This run uses the IHP SG13G2 PDK with a modified .lib file. The gates' delay, capacitance and power values were changed, so the results differ from those of the original IHP SG13G2. The other PDK files (.lef, .gds, wire RC) are unchanged.

[src/rtl/ddr_pkg.sv]
// Shared DDR1 command codes, bank states and default timing constants.
// Latency: n/a (types, constants and pure functions only).
// Backpressure: n/a.
package ddr_pkg;

  // Function codes shared with address_decoder.
  typedef enum logic [3:0] {
    CMD_DESELECT  = 4'd0,
    CMD_NOP       = 4'd1,
    CMD_ACTIVE    = 4'd2,
    CMD_READ      = 4'd3,
    CMD_WRITE     = 4'd4,
    CMD_BST       = 4'd5,
    CMD_PRECHARGE = 4'd6,
    CMD_REFRESH   = 4'd7,
    CMD_MRS       = 4'd8
  } cmd_t;

  typedef enum logic [1:0] {
    BANK_IDLE,
    BANK_ACTIVATING,
    BANK_ACTIVE,
    BANK_PRECHARGING
  } bank_state_t;

  localparam int DEF_T_RCD = 3;
  localparam int DEF_T_RP  = 3;
  localparam int DEF_T_AP  = 2;
  localparam int DEF_T_MRD = 2;
  localparam int DEF_T_RFC = 10;

  function automatic int max_of4(input int a, input int b, input int c, input int d);
    int m;
    m = a;
    if (b > m) m = b;
    if (c > m) m = c;
    if (d > m) m = d;
    return m;
  endfunction

  // Pins are active low; with CSn low the RAS/CAS/WE triple covers all 8 codes.
  function automatic cmd_t decode_pins(input logic cs_n, input logic ras_n,
                                       input logic cas_n, input logic we_n);
    cmd_t c;
    if (cs_n) begin
      c = CMD_DESELECT;
    end else begin
      case ({ras_n, cas_n, we_n})
        3'b111:  c = CMD_NOP;
        3'b011:  c = CMD_ACTIVE;
        3'b101:  c = CMD_READ;
        3'b100:  c = CMD_WRITE;
        3'b110:  c = CMD_BST;
        3'b010:  c = CMD_PRECHARGE;
        3'b001:  c = CMD_REFRESH;
        default: c = CMD_MRS;
      endcase
    end
    return c;
  endfunction

endpackage

[src/rtl/ddr_bank_fsm.sv]
// One SDRAM bank: IDLE/ACTIVATING/ACTIVE/PRECHARGING state with a timing counter.
// Latency: requests take effect on the next rising edge; state is a register.
// Backpressure: none; the parent only raises a request when it is legal for this bank.
module ddr_bank_fsm
  import ddr_pkg::*;
#(
  parameter int CNT_W = 4,
  parameter int T_RCD = DEF_T_RCD,
  parameter int T_RP  = DEF_T_RP,
  parameter int T_AP  = DEF_T_AP
) (
  input  logic        clk,
  input  logic        rstn,
  input  logic        activate,
  input  logic        precharge,
  input  logic        auto_pre,
  output bank_state_t state
);

  logic [CNT_W-1:0] cnt;

  // A timed state leaves on the edge where its counter would reach zero, so a
  // parameter of 1 (counter loaded with 0) completes on the very next clock.
  always_ff @(posedge clk or negedge rstn) begin
    if (!rstn) begin
      state <= BANK_IDLE;
      cnt   <= '0;
    end else begin
      case (state)
        BANK_IDLE: begin
          if (activate) begin
            state <= BANK_ACTIVATING;
            cnt   <= CNT_W'(T_RCD - 1);
          end
        end
        BANK_ACTIVATING: begin
          if (precharge) begin
            state <= BANK_PRECHARGING;
            cnt   <= CNT_W'(T_RP - 1);
          end else if (cnt <= CNT_W'(1)) begin
            state <= BANK_ACTIVE;
            cnt   <= '0;
          end else begin
            cnt <= cnt - CNT_W'(1);
          end
        end
        BANK_ACTIVE: begin
          if (precharge) begin
            state <= BANK_PRECHARGING;
            cnt   <= CNT_W'(T_RP - 1);
          end else if (auto_pre) begin
            state <= BANK_PRECHARGING;
            cnt   <= CNT_W'(T_RP + T_AP - 1);
          end
        end
        BANK_PRECHARGING: begin
          if (cnt <= CNT_W'(1)) begin
            state <= BANK_IDLE;
            cnt   <= '0;
          end else begin
            cnt <= cnt - CNT_W'(1);
          end
        end
        default: begin
          state <= BANK_IDLE;
          cnt   <= '0;
        end
      endcase
    end
  end

endmodule

[src/rtl/ddr_cmd_decoder.sv]
// DDR1 command front end: pin decode, per-bank timing, legality check, lockout.
// Latency: adf/address/cmd_illegal registered, valid 1 clock after the pins are sampled.
// Backpressure: none; illegal commands are dropped, flagged and replaced by NOP.
module ddr_cmd_decoder
  import ddr_pkg::*;
#(
  parameter int T_RCD = DEF_T_RCD,
  parameter int T_RP  = DEF_T_RP,
  parameter int T_AP  = DEF_T_AP,
  parameter int T_MRD = DEF_T_MRD,
  parameter int T_RFC = DEF_T_RFC
) (
  input  logic        clk,
  input  logic        rstn,
  input  logic        CSn,
  input  logic        RASn,
  input  logic        CASn,
  input  logic        WEn,
  input  logic [15:0] address_in,
  output logic [3:0]  adf,
  output logic [15:0] address,
  output logic [3:0]  bank_open,
  output logic        busy,
  output logic        cmd_illegal
);

  localparam int CNT_W = $clog2(max_of4(T_RCD, T_RP + T_AP, T_MRD, T_RFC) + 1);

  cmd_t             cmd;
  logic [1:0]       tgt;
  logic             a10;
  bank_state_t      bank_state [4];
  logic [CNT_W-1:0] lock_cnt;
  logic             all_idle;
  logic             legal;
  logic [3:0]       act_req;
  logic [3:0]       pre_req;
  logic [3:0]       apre_req;

  assign cmd  = decode_pins(CSn, RASn, CASn, WEn);
  assign tgt  = address_in[15:14];
  assign a10  = address_in[10];
  assign busy = (lock_cnt != '0);

  // Legality uses the current (pre-transition) bank states and lockout.
  always_comb begin
    all_idle = 1'b1;
    for (int b = 0; b < 4; b++) begin
      if (bank_state[b] != BANK_IDLE) all_idle = 1'b0;
    end
    legal = 1'b1;
    if (cmd != CMD_DESELECT && cmd != CMD_NOP && busy) begin
      legal = 1'b0;
    end else begin
      case (cmd)
        CMD_ACTIVE:             legal = (bank_state[tgt] == BANK_IDLE);
        CMD_READ, CMD_WRITE:    legal = (bank_state[tgt] == BANK_ACTIVE);
        CMD_REFRESH, CMD_MRS:   legal = all_idle;
        default:                legal = 1'b1;
      endcase
    end
  end

  // Per-bank requests; precharge of an idle/precharging bank is ignored by the bank itself.
  always_comb begin
    act_req  = '0;
    pre_req  = '0;
    apre_req = '0;
    for (int b = 0; b < 4; b++) begin
      act_req[b]  = legal && (cmd == CMD_ACTIVE) && (tgt == 2'(b));
      pre_req[b]  = legal && (cmd == CMD_PRECHARGE) && (a10 || tgt == 2'(b));
      apre_req[b] = legal && (cmd == CMD_READ || cmd == CMD_WRITE) && a10 && (tgt == 2'(b));
    end
  end

  for (genvar b = 0; b < 4; b++) begin : g_bank
    ddr_bank_fsm #(
      .CNT_W (CNT_W),
      .T_RCD (T_RCD),
      .T_RP  (T_RP),
      .T_AP  (T_AP)
    ) u_bank (
      .clk       (clk),
      .rstn      (rstn),
      .activate  (act_req[b]),
      .precharge (pre_req[b]),
      .auto_pre  (apre_req[b]),
      .state     (bank_state[b])
    );
    assign bank_open[b] = (bank_state[b] == BANK_ACTIVE);
  end

  // Global MRS/REFRESH lockout counter, saturating at zero.
  always_ff @(posedge clk or negedge rstn) begin
    if (!rstn) begin
      lock_cnt <= '0;
    end else if (legal && cmd == CMD_MRS) begin
      lock_cnt <= CNT_W'(T_MRD - 1);
    end else if (legal && cmd == CMD_REFRESH) begin
      lock_cnt <= CNT_W'(T_RFC - 1);
    end else if (lock_cnt != '0) begin
      lock_cnt <= lock_cnt - CNT_W'(1);
    end
  end

  // Output registers toward address_decoder; rejected commands become NOP.
  always_ff @(posedge clk or negedge rstn) begin
    if (!rstn) begin
      adf         <= 4'd0;
      address     <= 16'd0;
      cmd_illegal <= 1'b0;
    end else begin
      adf         <= legal ? cmd : CMD_NOP;
      address     <= address_in;
      cmd_illegal <= !legal;
    end
  end

endmodule

[config.mk]
export PLATFORM = ihp-sg13g2
export DESIGN_NAME = ddr_cmd_decoder
export DESIGN_NICKNAME = d
export VERILOG_FILES = /design/src/rtl/ddr_pkg.sv /design/src/rtl/ddr_bank_fsm.sv /design/src/rtl/ddr_cmd_decoder.sv
export SDC_FILE = /design/constraint.sdc
export NUM_CORES = 1
export LEC_CHECK = 0
export BUFFER_PORTS_ARGS = -buffer_cell sg13g2_buf_2
export CAP_MARGIN = 5
export CELL_PAD_IN_SITES_DETAIL_PLACEMENT = 2
export CELL_PAD_IN_SITES_GLOBAL_PLACEMENT = 2
export CORE_ASPECT_RATIO = 1.1
export CORE_MARGIN = 20
export CORE_UTILIZATION = 25
export DETAILED_ROUTE_END_ITERATION = 12
export LIB_FILES = /design/modified/sg13g2_stdcell_typ_1p20V_25C.lib
export PLACE_DENSITY_LB_ADDON = 0.1
export SYNTH_ARGS = -nofsm -noshare
export SYNTH_HDL_FRONTEND = slang
export SYNTH_SLANG_ARGS = --single-unit
[constraint.sdc]
create_clock -name clk -period 3.3 [get_ports clk]
set_clock_uncertainty 0.1 [all_clocks]
set_input_delay 0.66 -clock clk [delete_from_list [all_inputs] [get_ports clk]]
set_output_delay 0.66 -clock clk [all_outputs]
set_load 0.05 [all_outputs]
[ihp-sg13g2_excerpts/config.mk]
# Some lines of ihp-sg13g2/config.mk
# The design's config.mk overrides what is set with ?=.
export DONT_USE_CELLS += \
sg13g2_lgcp_1 \
sg13g2_sighold \
sg13g2_slgcp_1 \
sg13g2_dfrbp_2
export MIN_ROUTING_LAYER    ?= Metal2
export MAX_ROUTING_LAYER    ?= Metal5
[ihp-sg13g2_excerpts/tech.lef]
# Some lines of ihp-sg13g2/lef/sg13g2_tech.lef
LAYER Metal1
  TYPE ROUTING ;
  DIRECTION HORIZONTAL ;
  PITCH 0.42 ;
  WIDTH 0.16 ;
END Metal1
LAYER Metal2
  TYPE ROUTING ;
  DIRECTION VERTICAL ;
  PITCH 0.48 ;
  WIDTH 0.20 ;
END Metal2
LAYER Metal3
  TYPE ROUTING ;
  DIRECTION HORIZONTAL ;
  PITCH 0.42 ;
  WIDTH 0.20 ;
END Metal3
LAYER Metal4
  TYPE ROUTING ;
  DIRECTION VERTICAL ;
  PITCH 0.48 ;
  WIDTH 0.20 ;
END Metal4
LAYER Metal5
  TYPE ROUTING ;
  DIRECTION HORIZONTAL ;
  PITCH 0.42 ;
  WIDTH 0.20 ;
END Metal5
# Some lines of ihp-sg13g2/lef/sg13g2_stdcell.lef
SITE CoreSite
  CLASS CORE ;
  SIZE 0.48 BY 3.78 ;
END CoreSite
[ihp-sg13g2_excerpts/setRC.tcl]
# Some lines of ihp-sg13g2/setRC.tcl
# Resistance in kohm and capacitance in pF, per um of wire. Final timing uses extracted values instead.
set_layer_rc -layer Metal2 -resistance 2.53519E-03 -capacitance 1.69121E-04
set_layer_rc -layer Metal3 -resistance 1.54329E-03 -capacitance 1.82832E-04
set_layer_rc -layer Metal4 -resistance 6.31424E-04 -capacitance 1.66454E-04
set_layer_rc -layer Metal5 -resistance 6.84051E-04 -capacitance 8.57431E-05
set_wire_rc -signal -resistance 2.07259E-03 -capacitance 1.73072E-04
set_wire_rc -clock -resistance 2.48603E-03 -capacitance 1.44812E-04
[ihp-sg13g2_excerpts/modified/cells.lib]
/* modified .lib: these are not the original PDK's values */
/* An excerpt, not the whole library; the values are the modified ones that the flow read. Cells:
   for some kinds of gate, the type with the most instances after synthesis of the first run. It
   also covers part of the worst setup path after synthesis of the first run. Delay tables are given
   for some arcs of that path, cut to the rows and columns near its slews and loads. Of an arc's
   conditions, only those that set its delay on the path are kept. The other tables are samples, cut
   to their first index points. Other cells, attributes and tables are omitted. */
/* /design/modified/sg13g2_stdcell_typ_1p20V_25C.lib (modified) */
library (sg13g2_stdcell_typ_1p20V_25C) {
  delay_model : table_lookup;
  capacitive_load_unit (1,pf);
  leakage_power_unit : "1pW";
  time_unit : "1ns";
  voltage_unit : "1V";
  input_threshold_pct_fall : 50;
  input_threshold_pct_rise : 50;
  nom_voltage : 1.2;
  output_threshold_pct_fall : 50;
  output_threshold_pct_rise : 50;
  slew_lower_threshold_pct_fall : 20;
  slew_lower_threshold_pct_rise : 20;
  slew_upper_threshold_pct_fall : 80;
  slew_upper_threshold_pct_rise : 80;
  power_lut_template (POWER_7x7ds1) {
    variable_1 : input_transition_time;
    variable_2 : total_output_net_capacitance;
  }
  lu_table_template (TIMING_DELAY_7x7ds1) {
    variable_1 : input_net_transition;
    variable_2 : total_output_net_capacitance;
  }
  power_lut_template (passive_POWER_7x1ds1) {
    variable_1 : input_transition_time;
  }
  cell (sg13g2_a21oi_1) {
    area : 9.072;
    cell_leakage_power : 244.981;
    pin (Y) {
      direction : "output";
      function : "!((A1*A2)+B1)";
    }
    pin (A1) {
      direction : "input";
      capacitance : 0.00232072;
    }
    pin (A2) {
      direction : "input";
      capacitance : 0.00234811;
    }
    pin (B1) {
      direction : "input";
      capacitance : 0.00221628;
    }
  }
  cell (sg13g2_a221oi_1) {
    area : 14.5152;
    pin (Y) {
      direction : "output";
      function : "!((A1*A2)+(B1*B2)+C1)";
      timing () {
        related_pin : "B2";
        timing_sense : negative_unate;
        timing_type : combinational;
        when : "(A1 * !A2 * B1 * !C1)";
        cell_rise (TIMING_DELAY_7x7ds1) {
          index_1 ("0.0186, 0.0966");
          index_2 ("0.001, 0.0234, 0.039");
          values ( \
            "0.166371, 0.475695, 0.688437", \
            "0.211214, 0.523265, 0.736523" \
          );
        }
      }
    }
    pin (A1) {
      direction : "input";
      capacitance : 0.00228424;
    }
    pin (A2) {
      direction : "input";
      capacitance : 0.0023119;
    }
    pin (B1) {
      direction : "input";
      capacitance : 0.00225189;
    }
    pin (B2) {
      direction : "input";
      capacitance : 0.00232585;
    }
    pin (C1) {
      direction : "input";
      capacitance : 0.00219904;
    }
  }
  cell (sg13g2_and2_1) {
    area : 9.072;
    cell_leakage_power : 258.707;
    pin (X) {
      direction : "output";
      function : "(A*B)";
    }
    pin (A) {
      direction : "input";
      capacitance : 0.00183064;
    }
    pin (B) {
      direction : "input";
      capacitance : 0.00182601;
    }
  }
  cell (sg13g2_and3_1) {
    area : 12.7008;
    pin (X) {
      direction : "output";
      function : "(A*B*C)";
      timing () {
        related_pin : "C";
        timing_sense : positive_unate;
        timing_type : combinational;
        cell_fall (TIMING_DELAY_7x7ds1) {
          index_1 ("0.0186, 0.0966, 0.174, 0.3294");
          index_2 ("0.001, 0.0234, 0.039");
          values ( \
            "0.123733, 0.228776, 0.292069", \
            "0.1926, 0.29893, 0.362468", \
            "0.239273, 0.348062, 0.411747", \
            "0.307799, 0.422456, 0.486169" \
          );
        }
      }
    }
    pin (A) {
      direction : "input";
      capacitance : 0.00182572;
    }
    pin (B) {
      direction : "input";
      capacitance : 0.00181038;
    }
    pin (C) {
      direction : "input";
      capacitance : 0.00181619;
    }
  }
  cell (sg13g2_buf_2) {
    area : 9.072;
    cell_leakage_power : 270.502;
    pin (X) {
      direction : "output";
      function : "A";
    }
    pin (A) {
      direction : "input";
      capacitance : 0.00235733;
    }
  }
  cell (sg13g2_buf_4) {
    area : 14.5152;
    pin (X) {
      direction : "output";
      function : "A";
      timing () {
        related_pin : "A";
        timing_sense : positive_unate;
        timing_type : combinational;
        cell_rise (TIMING_DELAY_7x7ds1) {
          index_1 ("0.0186, 0.0966");
          index_2 ("0.001, 0.0936");
          values ( \
            "0.110546, 0.228496", \
            "0.175597, 0.295392" \
          );
        }
      }
    }
    pin (A) {
      direction : "input";
      capacitance : 0.00333193;
    }
  }
  cell (sg13g2_dfrbpq_1) {
    area : 48.9888;
    cell_leakage_power : 576.883;
    pin (Q) {
      direction : "output";
      function : "IQ";
      timing () {
        related_pin : "CLK";
        timing_sense : non_unate;
        timing_type : rising_edge;
        cell_rise (TIMING_DELAY_7x7ds1) {
          index_1 ("0.0186, 0.0966, 0.174");
          index_2 ("0.001, 0.0234");
          values ( \
            "0.17038, 0.241496", \
            "0.211332, 0.283075", \
            "0.239312, 0.310923" \
          );
        }
      }
    }
    pin (CLK) {
      direction : "input";
      capacitance : 0.00290816;
      internal_power () {
        rise_power (passive_POWER_7x1ds1) {
          index_1 ("0.0186, 0.0966");
          values ( \
            "0.00883744, 0.0085284" \
          );
        }
      }
    }
    pin (D) {
      direction : "input";
      capacitance : 0.0014906;
    }
    pin (RESET_B) {
      direction : "input";
      capacitance : 0.00534099;
    }
    ff (IQ,IQN) {
      clear : "RESET_B'";
      clocked_on : "CLK";
      next_state : "D";
    }
  }
  cell (sg13g2_inv_1) {
    area : 5.4432;
    cell_leakage_power : 95.1348;
    pin (Y) {
      direction : "output";
      function : "!(A)";
      timing () {
        related_pin : "A";
        timing_sense : negative_unate;
        timing_type : combinational;
        cell_rise (TIMING_DELAY_7x7ds1) {
          index_1 ("0.0186, 0.0966");
          index_2 ("0.001, 0.0234, 0.039");
          values ( \
            "0.0368108, 0.151965, 0.229365", \
            "0.0713018, 0.228008, 0.308492" \
          );
        }
      }
    }
    pin (A) {
      direction : "input";
      capacitance : 0.00203589;
    }
  }
  cell (sg13g2_mux2_1) {
    area : 18.144;
    cell_leakage_power : 381.825;
    pin (X) {
      direction : "output";
      function : "(!S*A0)+(S*A1)";
    }
    pin (A0) {
      direction : "input";
      capacitance : 0.00197419;
    }
    pin (A1) {
      direction : "input";
      capacitance : 0.00204807;
    }
    pin (S) {
      direction : "input";
      capacitance : 0.00358572;
    }
  }
  cell (sg13g2_mux4_1) {
    area : 38.1024;
    pin (X) {
      direction : "output";
      function : "(A0*(!S0*!S1))+(A1*(S0*!S1))+(A2*(!S0*S1))+(A3*(S0*S1))";
      timing () {
        related_pin : "S0";
        timing_sense : negative_unate;
        timing_type : combinational;
        when : "(A2 * !A3 * S1)";
        cell_fall (TIMING_DELAY_7x7ds1) {
          index_1 ("0.0186, 0.0966");
          index_2 ("0.001, 0.0234");
          values ( \
            "0.231854, 0.328177", \
            "0.278969, 0.375125" \
          );
        }
      }
    }
    pin (A0) {
      direction : "input";
      capacitance : 0.0019755;
    }
    pin (A1) {
      direction : "input";
      capacitance : 0.00195942;
    }
    pin (A2) {
      direction : "input";
      capacitance : 0.00197455;
    }
    pin (A3) {
      direction : "input";
      capacitance : 0.0020184;
    }
    pin (S0) {
      direction : "input";
      capacitance : 0.00585663;
    }
    pin (S1) {
      direction : "input";
      capacitance : 0.00356282;
    }
  }
  cell (sg13g2_nand2_1) {
    area : 7.2576;
    cell_leakage_power : 87.7452;
    pin (Y) {
      direction : "output";
      function : "!(A*B)";
      timing () {
        related_pin : "A";
        timing_sense : negative_unate;
        timing_type : combinational;
        cell_rise (TIMING_DELAY_7x7ds1) {
          index_1 ("0.0186, 0.0966, 0.174");
          index_2 ("0.001, 0.0234, 0.039");
          values ( \
            "0.0329411, 0.125947, 0.188639", \
            "0.0633731, 0.187794, 0.252722", \
            "0.07856, 0.236797, 0.309479" \
          );
        }
      }
    }
    pin (A) {
      direction : "input";
      capacitance : 0.00204901;
    }
    pin (B) {
      direction : "input";
      capacitance : 0.00211447;
    }
  }
  cell (sg13g2_nor2_1) {
    area : 7.2576;
    cell_leakage_power : 86.2404;
    pin (Y) {
      direction : "output";
      function : "!(A+B)";
      timing () {
        related_pin : "A";
        timing_sense : negative_unate;
        timing_type : combinational;
        cell_rise (TIMING_DELAY_7x7ds1) {
          index_1 ("0.0186, 0.0966, 0.174");
          index_2 ("0.001, 0.0234");
          values ( \
            "0.0792815, 0.326813", \
            "0.124004, 0.385636", \
            "0.148305, 0.43696" \
          );
        }
      }
      internal_power () {
        related_pin : "B";
        rise_power (POWER_7x7ds1) {
          index_1 ("0.0186, 0.0966, 0.174");
          index_2 ("0.001, 0.0234");
          values ( \
            "0.00152439, 0.00180951", \
            "0.00146746, 0.00163666", \
            "0.00157262, 0.00162156" \
          );
        }
      }
    }
    pin (A) {
      direction : "input";
      capacitance : 0.00215888;
    }
    pin (B) {
      direction : "input";
      capacitance : 0.00207253;
    }
  }
  cell (sg13g2_o21ai_1) {
    area : 9.072;
    cell_leakage_power : 189.96;
    pin (Y) {
      direction : "output";
      function : "!((A1+A2)*B1)";
      timing () {
        related_pin : "A2";
        timing_sense : negative_unate;
        timing_type : combinational;
        cell_fall (TIMING_DELAY_7x7ds1) {
          index_1 ("0.174, 0.3294, 0.6408, 1.263");
          index_2 ("0.001, 0.0234, 0.039");
          values ( \
            "0.123445, 0.324149, 0.43583", \
            "0.148095, 0.400503, 0.52563", \
            "0.173684, 0.515667, 0.669274", \
            "0.19579, 0.676454, 0.879681" \
          );
        }
      }
      internal_power () {
        related_pin : "B1";
        rise_power (POWER_7x7ds1) {
          index_1 ("0.0186, 0.0966");
          index_2 ("0.001, 0.0234");
          values ( \
            "0.00165709, 0.00215961", \
            "0.00150703, 0.00192866" \
          );
        }
      }
    }
    pin (A1) {
      direction : "input";
      capacitance : 0.00289953;
    }
    pin (A2) {
      direction : "input";
      capacitance : 0.00287292;
    }
    pin (B1) {
      direction : "input";
      capacitance : 0.00276028;
    }
  }
  cell (sg13g2_or2_1) {
    area : 9.072;
    cell_leakage_power : 113.746;
    pin (X) {
      direction : "output";
      function : "(A+B)";
    }
    pin (A) {
      direction : "input";
      capacitance : 0.00227125;
    }
    pin (B) {
      direction : "input";
      capacitance : 0.00211335;
    }
  }
  cell (sg13g2_or4_1) {
    area : 14.5152;
    pin (X) {
      direction : "output";
      function : "(A+B+C+D)";
      timing () {
        related_pin : "A";
        timing_sense : positive_unate;
        timing_type : combinational;
        cell_fall (TIMING_DELAY_7x7ds1) {
          index_1 ("0.0186, 0.0966, 0.174");
          index_2 ("0.001, 0.0234");
          values ( \
            "0.333522, 0.489193", \
            "0.380393, 0.536026", \
            "0.414204, 0.570958" \
          );
        }
      }
    }
    pin (A) {
      direction : "input";
      capacitance : 0.00238082;
    }
    pin (B) {
      direction : "input";
      capacitance : 0.00229738;
    }
    pin (C) {
      direction : "input";
      capacitance : 0.00226724;
    }
    pin (D) {
      direction : "input";
      capacitance : 0.00219171;
    }
  }
  cell (sg13g2_xnor2_1) {
    area : 14.5152;
    cell_leakage_power : 370.057;
    pin (Y) {
      direction : "output";
      function : "!(A^B)";
      timing () {
        related_pin : "A";
        timing_sense : non_unate;
        timing_type : combinational;
        cell_rise (TIMING_DELAY_7x7ds1) {
          index_1 ("0.0186, 0.0966, 0.174");
          index_2 ("0.001, 0.0234, 0.039");
          values ( \
            "0.070171, 0.240475, 0.356488", \
            "0.1057, 0.281972, 0.398454", \
            "0.127771, 0.317813, 0.435301" \
          );
        }
      }
    }
    pin (A) {
      direction : "input";
      capacitance : 0.00444121;
    }
    pin (B) {
      direction : "input";
      capacitance : 0.00401976;
    }
  }
}
# results with the modified .lib
---- Use of the excerpt's cells after synthesis of the first run ----
cells by type
  cell              count  area (µm²)
  dfrbpq_1          49     2400.5
  o21ai_1           32     290.3
  nor2_1            29     210.5
  a21oi_1           23     208.7
  inv_1             20     108.9
  nand2_1           13     94.3
  and2_1            8      72.6
  mux2_1            6      108.9
  a221oi_1          6      87.1
  or2_1             6      54.4
  and3_1            5      63.5
  buf_2             4      36.3
  buf_4             2      29.0
  or4_1             2      29.0
  xnor2_1           2      29.0
  mux4_1            1      38.1
  other types (18)  87     975.8
  all cells         295    4836.9

---- Worst setup path after synthesis of the first run, arc by arc ----
Ideal clock, no wire load.
start of the path
  path kind ............................... input to register
  arrival at the input port ............... 0.6600 ns
arcs
  cell      arc    edge in and out  slew at the input (ns)  fanout  load capacitance (pF)  cell delay (ns)  arrival at the output (ns)
  buf_4     A->X   rise->rise       0.0000                  10      0.0251                 0.1256           0.7856
  mux4_1    S0->X  rise->fall       0.0646                  2       0.0043                 0.2738           1.0595
  or2_1     A->X   fall->fall       0.0506                  3       0.0068                 0.2178           1.2773
  a221oi_1  B2->Y  fall->rise       0.0705                  5       0.0127                 0.3589           1.6362
  o21ai_1   A2->Y  rise->fall       0.3516                  3       0.0062                 0.2102           1.8464
  and3_1    C->X   fall->fall       0.1433                  1       0.0024                 0.2274           2.0737
  or4_1     A->X   fall->fall       0.0427                  1       0.0015                 0.3515           2.4252
end of the path
  arrival time ............................ 2.4252 ns
  required time ........................... 3.0510 ns
  setup slack ............................. 0.6258 ns

# results with the modified .lib
==> results.json, run 1 <==
{
  "grt_use_metal2_pct": 13.18,
  "first_iter_violations": 104,
  "run_status": "finished, final reports clean",
  "die_y_um": 185.9,
  "synthFlopType": "dfrbpq_1",
  "crit_path_frequent_cell": "nor4_2",
  "slowest_delay_ns": 0.54,
  "syn_to_final_growth_pct": 17.25,
  "grt_util_all_layers_pct": 5.278,
  "r2r_cells": 7,
  "cts_buffer_depth": 2,
  "p_per_area_nw_per_um2": 333.5,
  "nets": 393,
  "cp_cell_sequence": "nor4_2, inv_2, or4_1, a221oi_1, nor4_2, a21oi_2, nor2b_1",
  "crit_family": "simple AND/OR/NAND/NOR gates",
  "synthTopCellsByArea": "dfrbpq_1, o21ai_1, nor2_1, a21oi_1, a21o_1",
  "yosysTopAreaCell": "dfrbpq_1",
  "reg2reg_from": "lock_cnt[0]",
  "clk_pin_slew_worst_paths_ns": 0.05,
  "gr-max-usage-layer": "Metal2",
  "synth_seq_cells": 49,
  "post-route-period-util_pct": 84.99,
  "cts_resized": 0,
  "insertion_delay_ns": 0.29,
  "worst_slew_pin_slew_ns": 0.5212,
  "grt_pass1_wl_um": 18650,
  "r2r_setup_slack_ns": 0.50,
  "synth.avg_cell_area_um2": 16.40,
  "first_pass_iters": 5,
  "synthCells": 295,
  "hp-class": "flop to flop",
  "rows": 37,
  "n_tap_cell": 0,
  "rsz0062_at_grt": "no",
  "dp_hpwl_um": 9490,
  "htree_num_levels": 3,
  "cts_buffers": 9,
  "cts_root_buffer": "buf_8",
  "hold_buffers": 0,
  "grt_pass1_vias": 2633,
  "grtUsagemetal4_pct": 0,
  "final_cell_mix": "dfrbpq_1, buf_2, o21ai_1, nor2_1, buf_1",
  "timing.critical_path.buf_inv": 1,
  "startpoint": "lock_cnt[0]",
  "setup_viol": 0,
  "grt_overflow": 0,
  "crit_arrival_ns": 2.85,
  "crit_end": "g_bank[0].u_bank.state[0]",
  "final_area_um2": 5672,
  "cap_violations": 0,
  "synth.distinct_cells": 34,
  "antenna_left": 0,
  "drive_above_1_share_pct": 19.15,
  "utilization_pct": 30.72,
  "antenna_found_initial": 0,
  "timing.fmax_ghz": 0.3565,
  "cts_tree": "done",
  "yosysSeqAreaShare_pct": 49.63,
  "dp_slack_ns": 0.2500,
  "grt_use_metal3_pct": 8.430,
  "setup_ws_ns": 0.4953,
  "min_period_ns": 2.805,
  "crit_path_top_delay_cell": "nor4_2",
  "initial_utilization_pct": 26.20,
  "synth_warnings": 1,
  "via_per_inst": 6.237,
  "worstSetupPathType": "flop to flop",
  "synth_top_cell_area_share_pct": 49.63,
  "vias": 2345,
  "diodes": 0,
  "place.gp.congestion": 0.4691,
  "wl_um": 12060,
  "grt_max_degree": 9,
  "r2r_end": "g_bank[0].u_bank.state[0]",
  "core-area_um2": 18460,
  "cp_max_fo": 6,
  "port_buffers": 47,
  "end_kind": "flop",
  "num_io_pins": 48,
  "slew_viol_final": 0,
  "die_w_um": 172.6,
  "post-route-drc-count": 0,
  "die-area_um2": 32090,
  "finalSetupTns_ns": 0,
  "relSlewSlack_pct": 79.21,
  "path_depth": 7,
  "dpl_cell_area_um2": 5358,
  "post-cts-setup-buffer-count": 0,
  "p_leak_uw": 1.581,
  "irDropWorstVdd_uv": 2272,
  "layout_commonest_cell": "dfrbpq_1",
  "cts.sinks": 49,
  "syn-cell-area_um2": 4837,
  "drv_fanout": 0,
  "wl_per_cell_um": 32.07,
  "synth_nets": 317,
  "start_kind": "flop",
  "crit_required_ns": 3.35,
  "hold_viol": 0
}
==> cell type report <==
type / instances / area (um^2)
Sequential cell: 49 / 2400
Clock buffer: 16 / 313.9
Multi-Input combinational cell: 217 / 2224
Timing Repair Buffer: 73 / 616.9
Inverter: 21 / 116.1
Fill cell: 1319 / 12790
==> cell usage after synthesis, types with 5 or more instances <==
cell and number:
a21o_1 12, a21oi_1 23, a221oi_1 6, a22oi_1 8, and2_1 8, and3_1 5, dfrbpq_1 49, inv_1 20
mux2_1 6, nand2_1 13, nand2b_1 10, nand3b_1 6, nor2_1 29, nor2b_1 12, nor3_1 14, o21ai_1 32
or2_1 6, or3_1 5
==> where the power goes <==
part	total (uW)	switching [uW]	internal, uW
clock network	346	176	168
logic	653	411	243
registers	893	85.7	807
total	1890	672	1220
==> kinds of logic after synthesis <==
family                    share of synthesized area (%)
and+or+nand+nor                                   24.38
muxes                                             3.038
DFF                                               49.63
buffers and inverters                             4.389
AOI/OAI and AO/OA                                 17.36
xor gates and xnor gates                          1.200
==> metrics by stage <==
step | std cells | total power (uW) | hold WS [ns]
final | 376 | 1892 | 0.2361
after global routing | 376 | 2044 | 0.2977
after CTS | 376 | 1924 | 0.2450
after detailed placement | 360 | 1570 | 0.2278
after global placement | 360 | 1566 | 0.2191
after floorplan | 295 | 1347 | 0.1995
==> state kept, by name, summed over array words and instances, names as in the netlist <==
signal and flops:
cmd_illegal 1, address 16, adf 4, g_bank.u_bank.state 8
lock_cnt 4, g_bank.u_bank.cnt 16
==> tightest hold or removal path: cells and delay by family (launching register included) <==
kind            cells  cell delay [ns]
compound gates      1             0.05
flops               1             0.20
buf+inv             1             0.05
==> metal layers <==
| layer | routed length [um] | share of wire [%] |
|---|---|---|
| Metal4 | 207 | 1.7 |
| Metal2 | 6422 | 53 |
| Metal5 | 0 | 0 |
| Metal3 | 5429 | 45 |
==> worst min-delay path by stage <==
| stage | start | end | slack [ns] | cells past startpoint |
|---|---|---|---|---|
| 4_1_cts | g_bank[0].u_bank.cnt[3] | g_bank[0].u_bank.cnt[3] | 0.25 | 2 |
| 5_1_grt | g_bank[0].u_bank.cnt[3] | g_bank[0].u_bank.cnt[3] | 0.30 | 2 |
| 6_report | g_bank[0].u_bank.cnt[3] | g_bank[0].u_bank.cnt[3] | 0.24 | 2 |
| 3_5_place_dp | g_bank[0].u_bank.cnt[3] | g_bank[0].u_bank.cnt[3] | 0.23 | 2 |
| 2_1_floorplan | g_bank[0].u_bank.cnt[3] | g_bank[0].u_bank.cnt[3] | 0.20 | 2 |
| 3_3_place_gp | g_bank[0].u_bank.cnt[3] | g_bank[0].u_bank.cnt[3] | 0.22 | 2 |
Power figures use the tool's default switching activity.
==> run 2: changes to the inputs <==
clock period = 2.4 ns   (was 3.3 ns; I/O delays follow)
# results with the modified .lib
==> run 2 against run 1 <==
Wire length is 1.2% higher. Die area is the same. Sequential power is 37% higher. Critical path type is now primary input to flop. Critical endpoint is now g_bank[2].u_bank.cnt[1]. Largest cell class unchanged.
==> results.json, run 2 (synthesis gave the netlist of run 1 again) <==
{
  "htree_num_levels": 3,
  "setup_viol": 0,
  "cts_buffers": 9,
  "finalSetupTns_ns": 0,
  "end_kind": "flop",
  "reg_top3": "address: 16 flops, g_bank.u_bank.cnt: 16 flops, g_bank.u_bank.state: 8 flops",
  "reg2reg_from": "lock_cnt[3]",
  "dpl_cell_area_um2": 5830,
  "wl_metal4_um": 68,
  "min_from": "address_in[0]",
  "initial_utilization_pct": 26.20,
  "n_tap_cell": 0,
  "first_pass_iters": 4,
  "antenna_found_initial": 0,
  "holdPathEnd": "address[0]",
  "seq_power_share_pct": 44.8,
  "rsz0062_at_grt": "yes",
  "nets": 463,
  "slew_viol_final": 0,
  "r2r_cells": 9,
  "cts_buffer_depth": 2,
  "min_delay_path_depth": 1,
  "timing.fmax_ghz": 0.4203,
  "cts_root_buffer": "buf_8",
  "p_switching_uw": 962.2,
  "via_per_inst": 5.715,
  "r2r_end": "g_bank[1].u_bank.cnt[0]",
  "wl_per_cell_um": 27.37,
  "cts.sinks": 49,
  "layout_commonest_cell": "buf_1",
  "top_layer": "Metal4",
  "power.internal_uw": 1755,
  "grt_max_degree": 9,
  "diodes": 0,
  "syn_to_final_growth_pct": 30.91,
  "clk_pin_slew_worst_paths_ns": 0.05,
  "port_buffers": 47,
  "p_leak_uw": 1.501,
  "hp-class": "primary input to flop",
  "swShare_pct": 35.39,
  "r2r_setup_slack_ns": 0.05,
  "core-area_um2": 18460,
  "crit_required_ns": 2.45,
  "comb_power_share_pct": 38.3,
  "post-route-drc-count": 0,
  "die-area_um2": 32090,
  "p_per_area_nw_per_um2": 429.4,
  "die_w_um": 172.6,
  "insertion_delay_ns": 0.29,
  "grt_overflow": 0,
  "dp_hpwl_um": 9734,
  "drt-metal2-wl_um": 6642,
  "wl_um": 12210,
  "stdcell_count": 446,
  "irDropWorstVdd_uv": 3449,
  "hold_viol": 0,
  "min_period_ns": 2.379,
  "post-route-period-util_pct": 99.14,
  "grt_pass1_vias": 2820,
  "drive_above_1_share_pct": 22.87,
  "drv_fanout": 0,
  "antenna_left": 0,
  "crit_arrival_ns": 2.43,
  "cp_max_fo": 6,
  "start_kind": "primary input",
  "wl_metal3_um": 5498,
  "holdWs_ns": 0.2100,
  "worst_slew_pin_slew_ns": 0.4295,
  "run_status": "finished, final reports clean",
  "post-place-cells": 420,
  "rows": 37,
  "vias": 2549,
  "cts_tree": "done",
  "final_cell_mix": "buf_1, buf_2, dfrbpq_1, o21ai_1, nor2_1",
  "place.gp.congestion": 0.4631,
  "p_total_uw": 2719,
  "grt_pass1_wl_um": 18710,
  "num_io_pins": 48,
  "relSlewSlack_pct": 82.87,
  "worstSetupPathType": "primary input to flop",
  "clkPwrFrac_pct": 16.9,
  "cap_violations": 0,
  "first_iter_violations": 106,
  "grt_util_all_layers_pct": 5.169,
  "final_area_um2": 6332,
  "die_y_um": 185.9
}
[run 2: metal layers]
layer   up-vias  track usage, %
Metal5        -               0
Metal4        0               0
Metal3       10           8.197
Metal2     1159           12.98
Metal1     1380               -
[run 2: area by class of cell]
type	count	area, um^2
Fill cell	1321	12130
Timing Repair Buffer	143	1198
Inverter	21	119.8
Multi-Input combinational cell	217	2299
Clock buffer	16	313.9
Sequential cell	49	2402
[run 2: worst max path at each step]
stage	end	from	slack, ns
floorplan	g_bank[2].u_bank.cnt[1]	address_in[14]	-0.04
global placement	g_bank[1].u_bank.cnt[1]	RASn	-0.48
detailed placement	g_bank[1].u_bank.cnt[1]	RASn	-0.47
CTS	g_bank[0].u_bank.state[0]	lock_cnt[3]	-0.01
global route	g_bank[2].u_bank.cnt[1]	lock_cnt[3]	-0.19
finish	g_bank[2].u_bank.cnt[1]	CASn	0.02
[run 2: stage by stage]
stage / setup WS [ns] / utilization (%)
floorplan: -0.03968 / -
detailed placement: -0.4696 / 31.58
CTS: -0.01345 / 33.50
finish: 0.02058 / 34.30
global route: -0.1933 / 34.30
global placement: -0.4801 / 31.58
[run 2: worst max-delay path: stages]
cell and delay, ns:
buf_2 0.11, nor2b_1 0.37, nand4_1 0.26, buf_4 0.22, nor3_2 0.23, nor2_1 0.18
a221oi_1 0.26, or4_1 0.31
[run 2: power by group through the flow]
stage	Combinational [uW]	Sequential [uW]	Clock [uW]
floorplan	608	1250	0
global placement	974	1230	0
detailed placement	992	1230	0
CTS	1010	1220	476
global route	1190	1240	511
finish	1040	1220	460
[run 2: what timing repair did]
item | 4_1_cts | 5_1_grt
pin swaps | 6 | 22
setup buffers | 4 | 6
endpoints found under the setup margin | 17 | 24
gates resized for setup | 4 | 20
hold buffers | 0 | 0
==> run 3: changes to the inputs <==
CORE_UTILIZATION = 30   (was 25)
# results with the modified .lib
==> run 3 against run 2 <==
The run now ends with setup timing unresolved. Register-to-register slack got worse by 0.12 ns. Combinational power rose by 6%. Critical path type is now flop to flop. Die area fell by 13%. Hold slack got worse by 0.11 ns. Cell area rose by 0.20%. Total power fell by 2.0%.
==> results.json, run 3 (synthesis gave the netlist of run 1 again) <==
{
  "cts_tree": "done",
  "die-area_um2": 27890,
  "start_kind": "flop",
  "grt_util_all_layers_pct": 6.067,
  "crit_arrival_ns": 2.65,
  "irDropWorstVdd_uv": 5198,
  "hp-class": "primary input to flop",
  "cts_root_buffer": "buf_4",
  "vias": 2600,
  "p_leak_uw": 1.128,
  "cts.sinks": 49,
  "rsz0062_at_grt": "yes",
  "core-area_um2": 15480,
  "insertion_delay_ns": 0.40,
  "post-route-drc-count": 0,
  "wl_per_cell_um": 27.33,
  "wl_um": 12270,
  "place.gp.congestion": 0.5170,
  "grt_overflow": 0,
  "diodes": 0,
  "grt_max_degree": 9,
  "end_kind": "flop",
  "wl_metal3_um": 5455,
  "dp_hpwl_um": 9941,
  "clk_pin_slew_worst_paths_ns": 0.09,
  "antenna_left": 0,
  "relSlewSlack_pct": 78.60,
  "drt-metal2-wl_um": 6758,
  "setup_ws_ns": -0.07207,
  "grt_pass1_vias": 2887,
  "n_fill_cell": 1073,
  "nets": 466,
  "run_status": "complete, but fails checks",
  "drive_above_1_share_pct": 24.28,
  "drv_fanout": 0,
  "antenna_found_initial": 0,
  "setup_viol": 10,
  "violations": "setup timing",
  "cts_buffers": 9,
  "cap_violations": 0,
  "final_cell_mix": "buf_1, buf_2, dfrbpq_1, o21ai_1, nor2_1",
  "cp_cell_sequence": "nor4_2, buf_2, buf_8, nand2_2, a221oi_1, or2_2, a21o_1, mux2_1",
  "cp_max_fo": 6,
  "syn_to_final_growth_pct": 31.17,
  "post-route-period-util_pct": 103.0,
  "die_y_um": 173.2,
  "wl_metal4_um": 56,
  "dp_slack_ns": -0.3635,
  "first_pass_iters": 4,
  "utilization_pct": 40.98,
  "slew_viol_final": 0,
  "p_total_uw": 2666,
  "cts_buffer_depth": 2,
  "via_per_inst": 5.791,
  "p_per_area_nw_per_um2": 420.1,
  "first_iter_violations": 75,
  "slowest_delay_ns": 0.47,
  "timing.fmax_ghz": 0.4045,
  "grt_pass1_wl_um": 19450,
  "port_buffers": 47,
  "crit_path_top_delay_cell": "or2_2",
  "worstSetupPathType": "flop to flop",
  "num_io_pins": 48,
  "n_tap_cell": 0,
  "reg_top3": "address: 16 flops, g_bank.u_bank.cnt: 16 flops, g_bank.u_bank.state: 8 flops",
  "htree_num_levels": 3,
  "worst_slew_pin_slew_ns": 0.5366,
  "min_period_ns": 2.472,
  "rows": 34,
  "layout_commonest_cell": "buf_1",
  "crit_required_ns": 2.58,
  "hold_viol": 0,
  "die_w_um": 161.1,
  "initial_utilization_pct": 31.24
}
run 3: cell types whose count changed in the layout (fill, tap and decap cells not counted), sizes merged:
cell and delta:
buf +3
run 3: layer usage:
layer   up-vias  track usage, %  part of all wire [%]
Metal1     1386               -                     -
Metal2     1195           15.42                    55
Metal3       19           9.505                    44
Metal4        0               0                  0.46
Metal5        -               0                     0
run 3: final cells by class:
type	instances	area (um^2)	share of cell area (%)
inverter	21	121.6	1.916
clock buffer	16	232.2	3.660
multi-input combinational	217	2324	36.63
sequential	49	2404	37.89
timing repair buffer	146	1263	19.90
run 3: worst max-delay path: cells and delay by family (launching register included):
family	cells	cell delay, ns
compound gates	2	0.57
buf+inv	2	0.43
flops	1	0.23
mux	1	0.20
simple gates	3	0.83
run 3: path summary, 6_finish.rpt:
| kind | end | slack [ns] | cells past startpoint | startpoint |
|---|---|---|---|---|
| max | g_bank[1].u_bank.cnt[1] | -0.07 | 8 | lock_cnt[3] |
| min | address[2] | 0.10 | 1 | address_in[2] |
| max reg2reg | g_bank[1].u_bank.cnt[1] | -0.07 | 8 | lock_cnt[3] |
| min reg2reg | g_bank[0].u_bank.cnt[3] | 0.26 | 2 | g_bank[0].u_bank.cnt[3] |
| max in group asynchronous | cmd_illegal | 1.19 | 3 | rstn |
| min in group asynchronous | g_bank[2].u_bank.cnt[2] | 0.34 | 1 | rstn |
run 3: what timing repair did:
| item | in CTS | in global routing |
|---|---|---|
| gates resized for setup | 15 | 21 |
| setup buffers | 8 | 3 |
| pin swaps | 17 | 16 |
| endpoints found under the setup margin | 20 | 29 |
| hold buffers | 0 | 0 |
run 3: through the flow:
step	hold slack (ns)	instance area (um^2)	TNS (ns)	cells
6_report	0.1033	6345	-0.3700	449
5_1_grt	0.04438	6345	-5.060	449
4_1_cts	0.07461	6205	-0.5922	446
3_5_place_dp	0.2310	5839	-6.503	422
3_3_place_gp	0.2213	5839	-4.016	422
2_1_floorplan	0.1995	4841	-0.03968	295
run 3: power by group:
group	internal (uW)	switching (uW)
clock	147	200
combinational	450	651
sequential	1110	111
total	1700	962
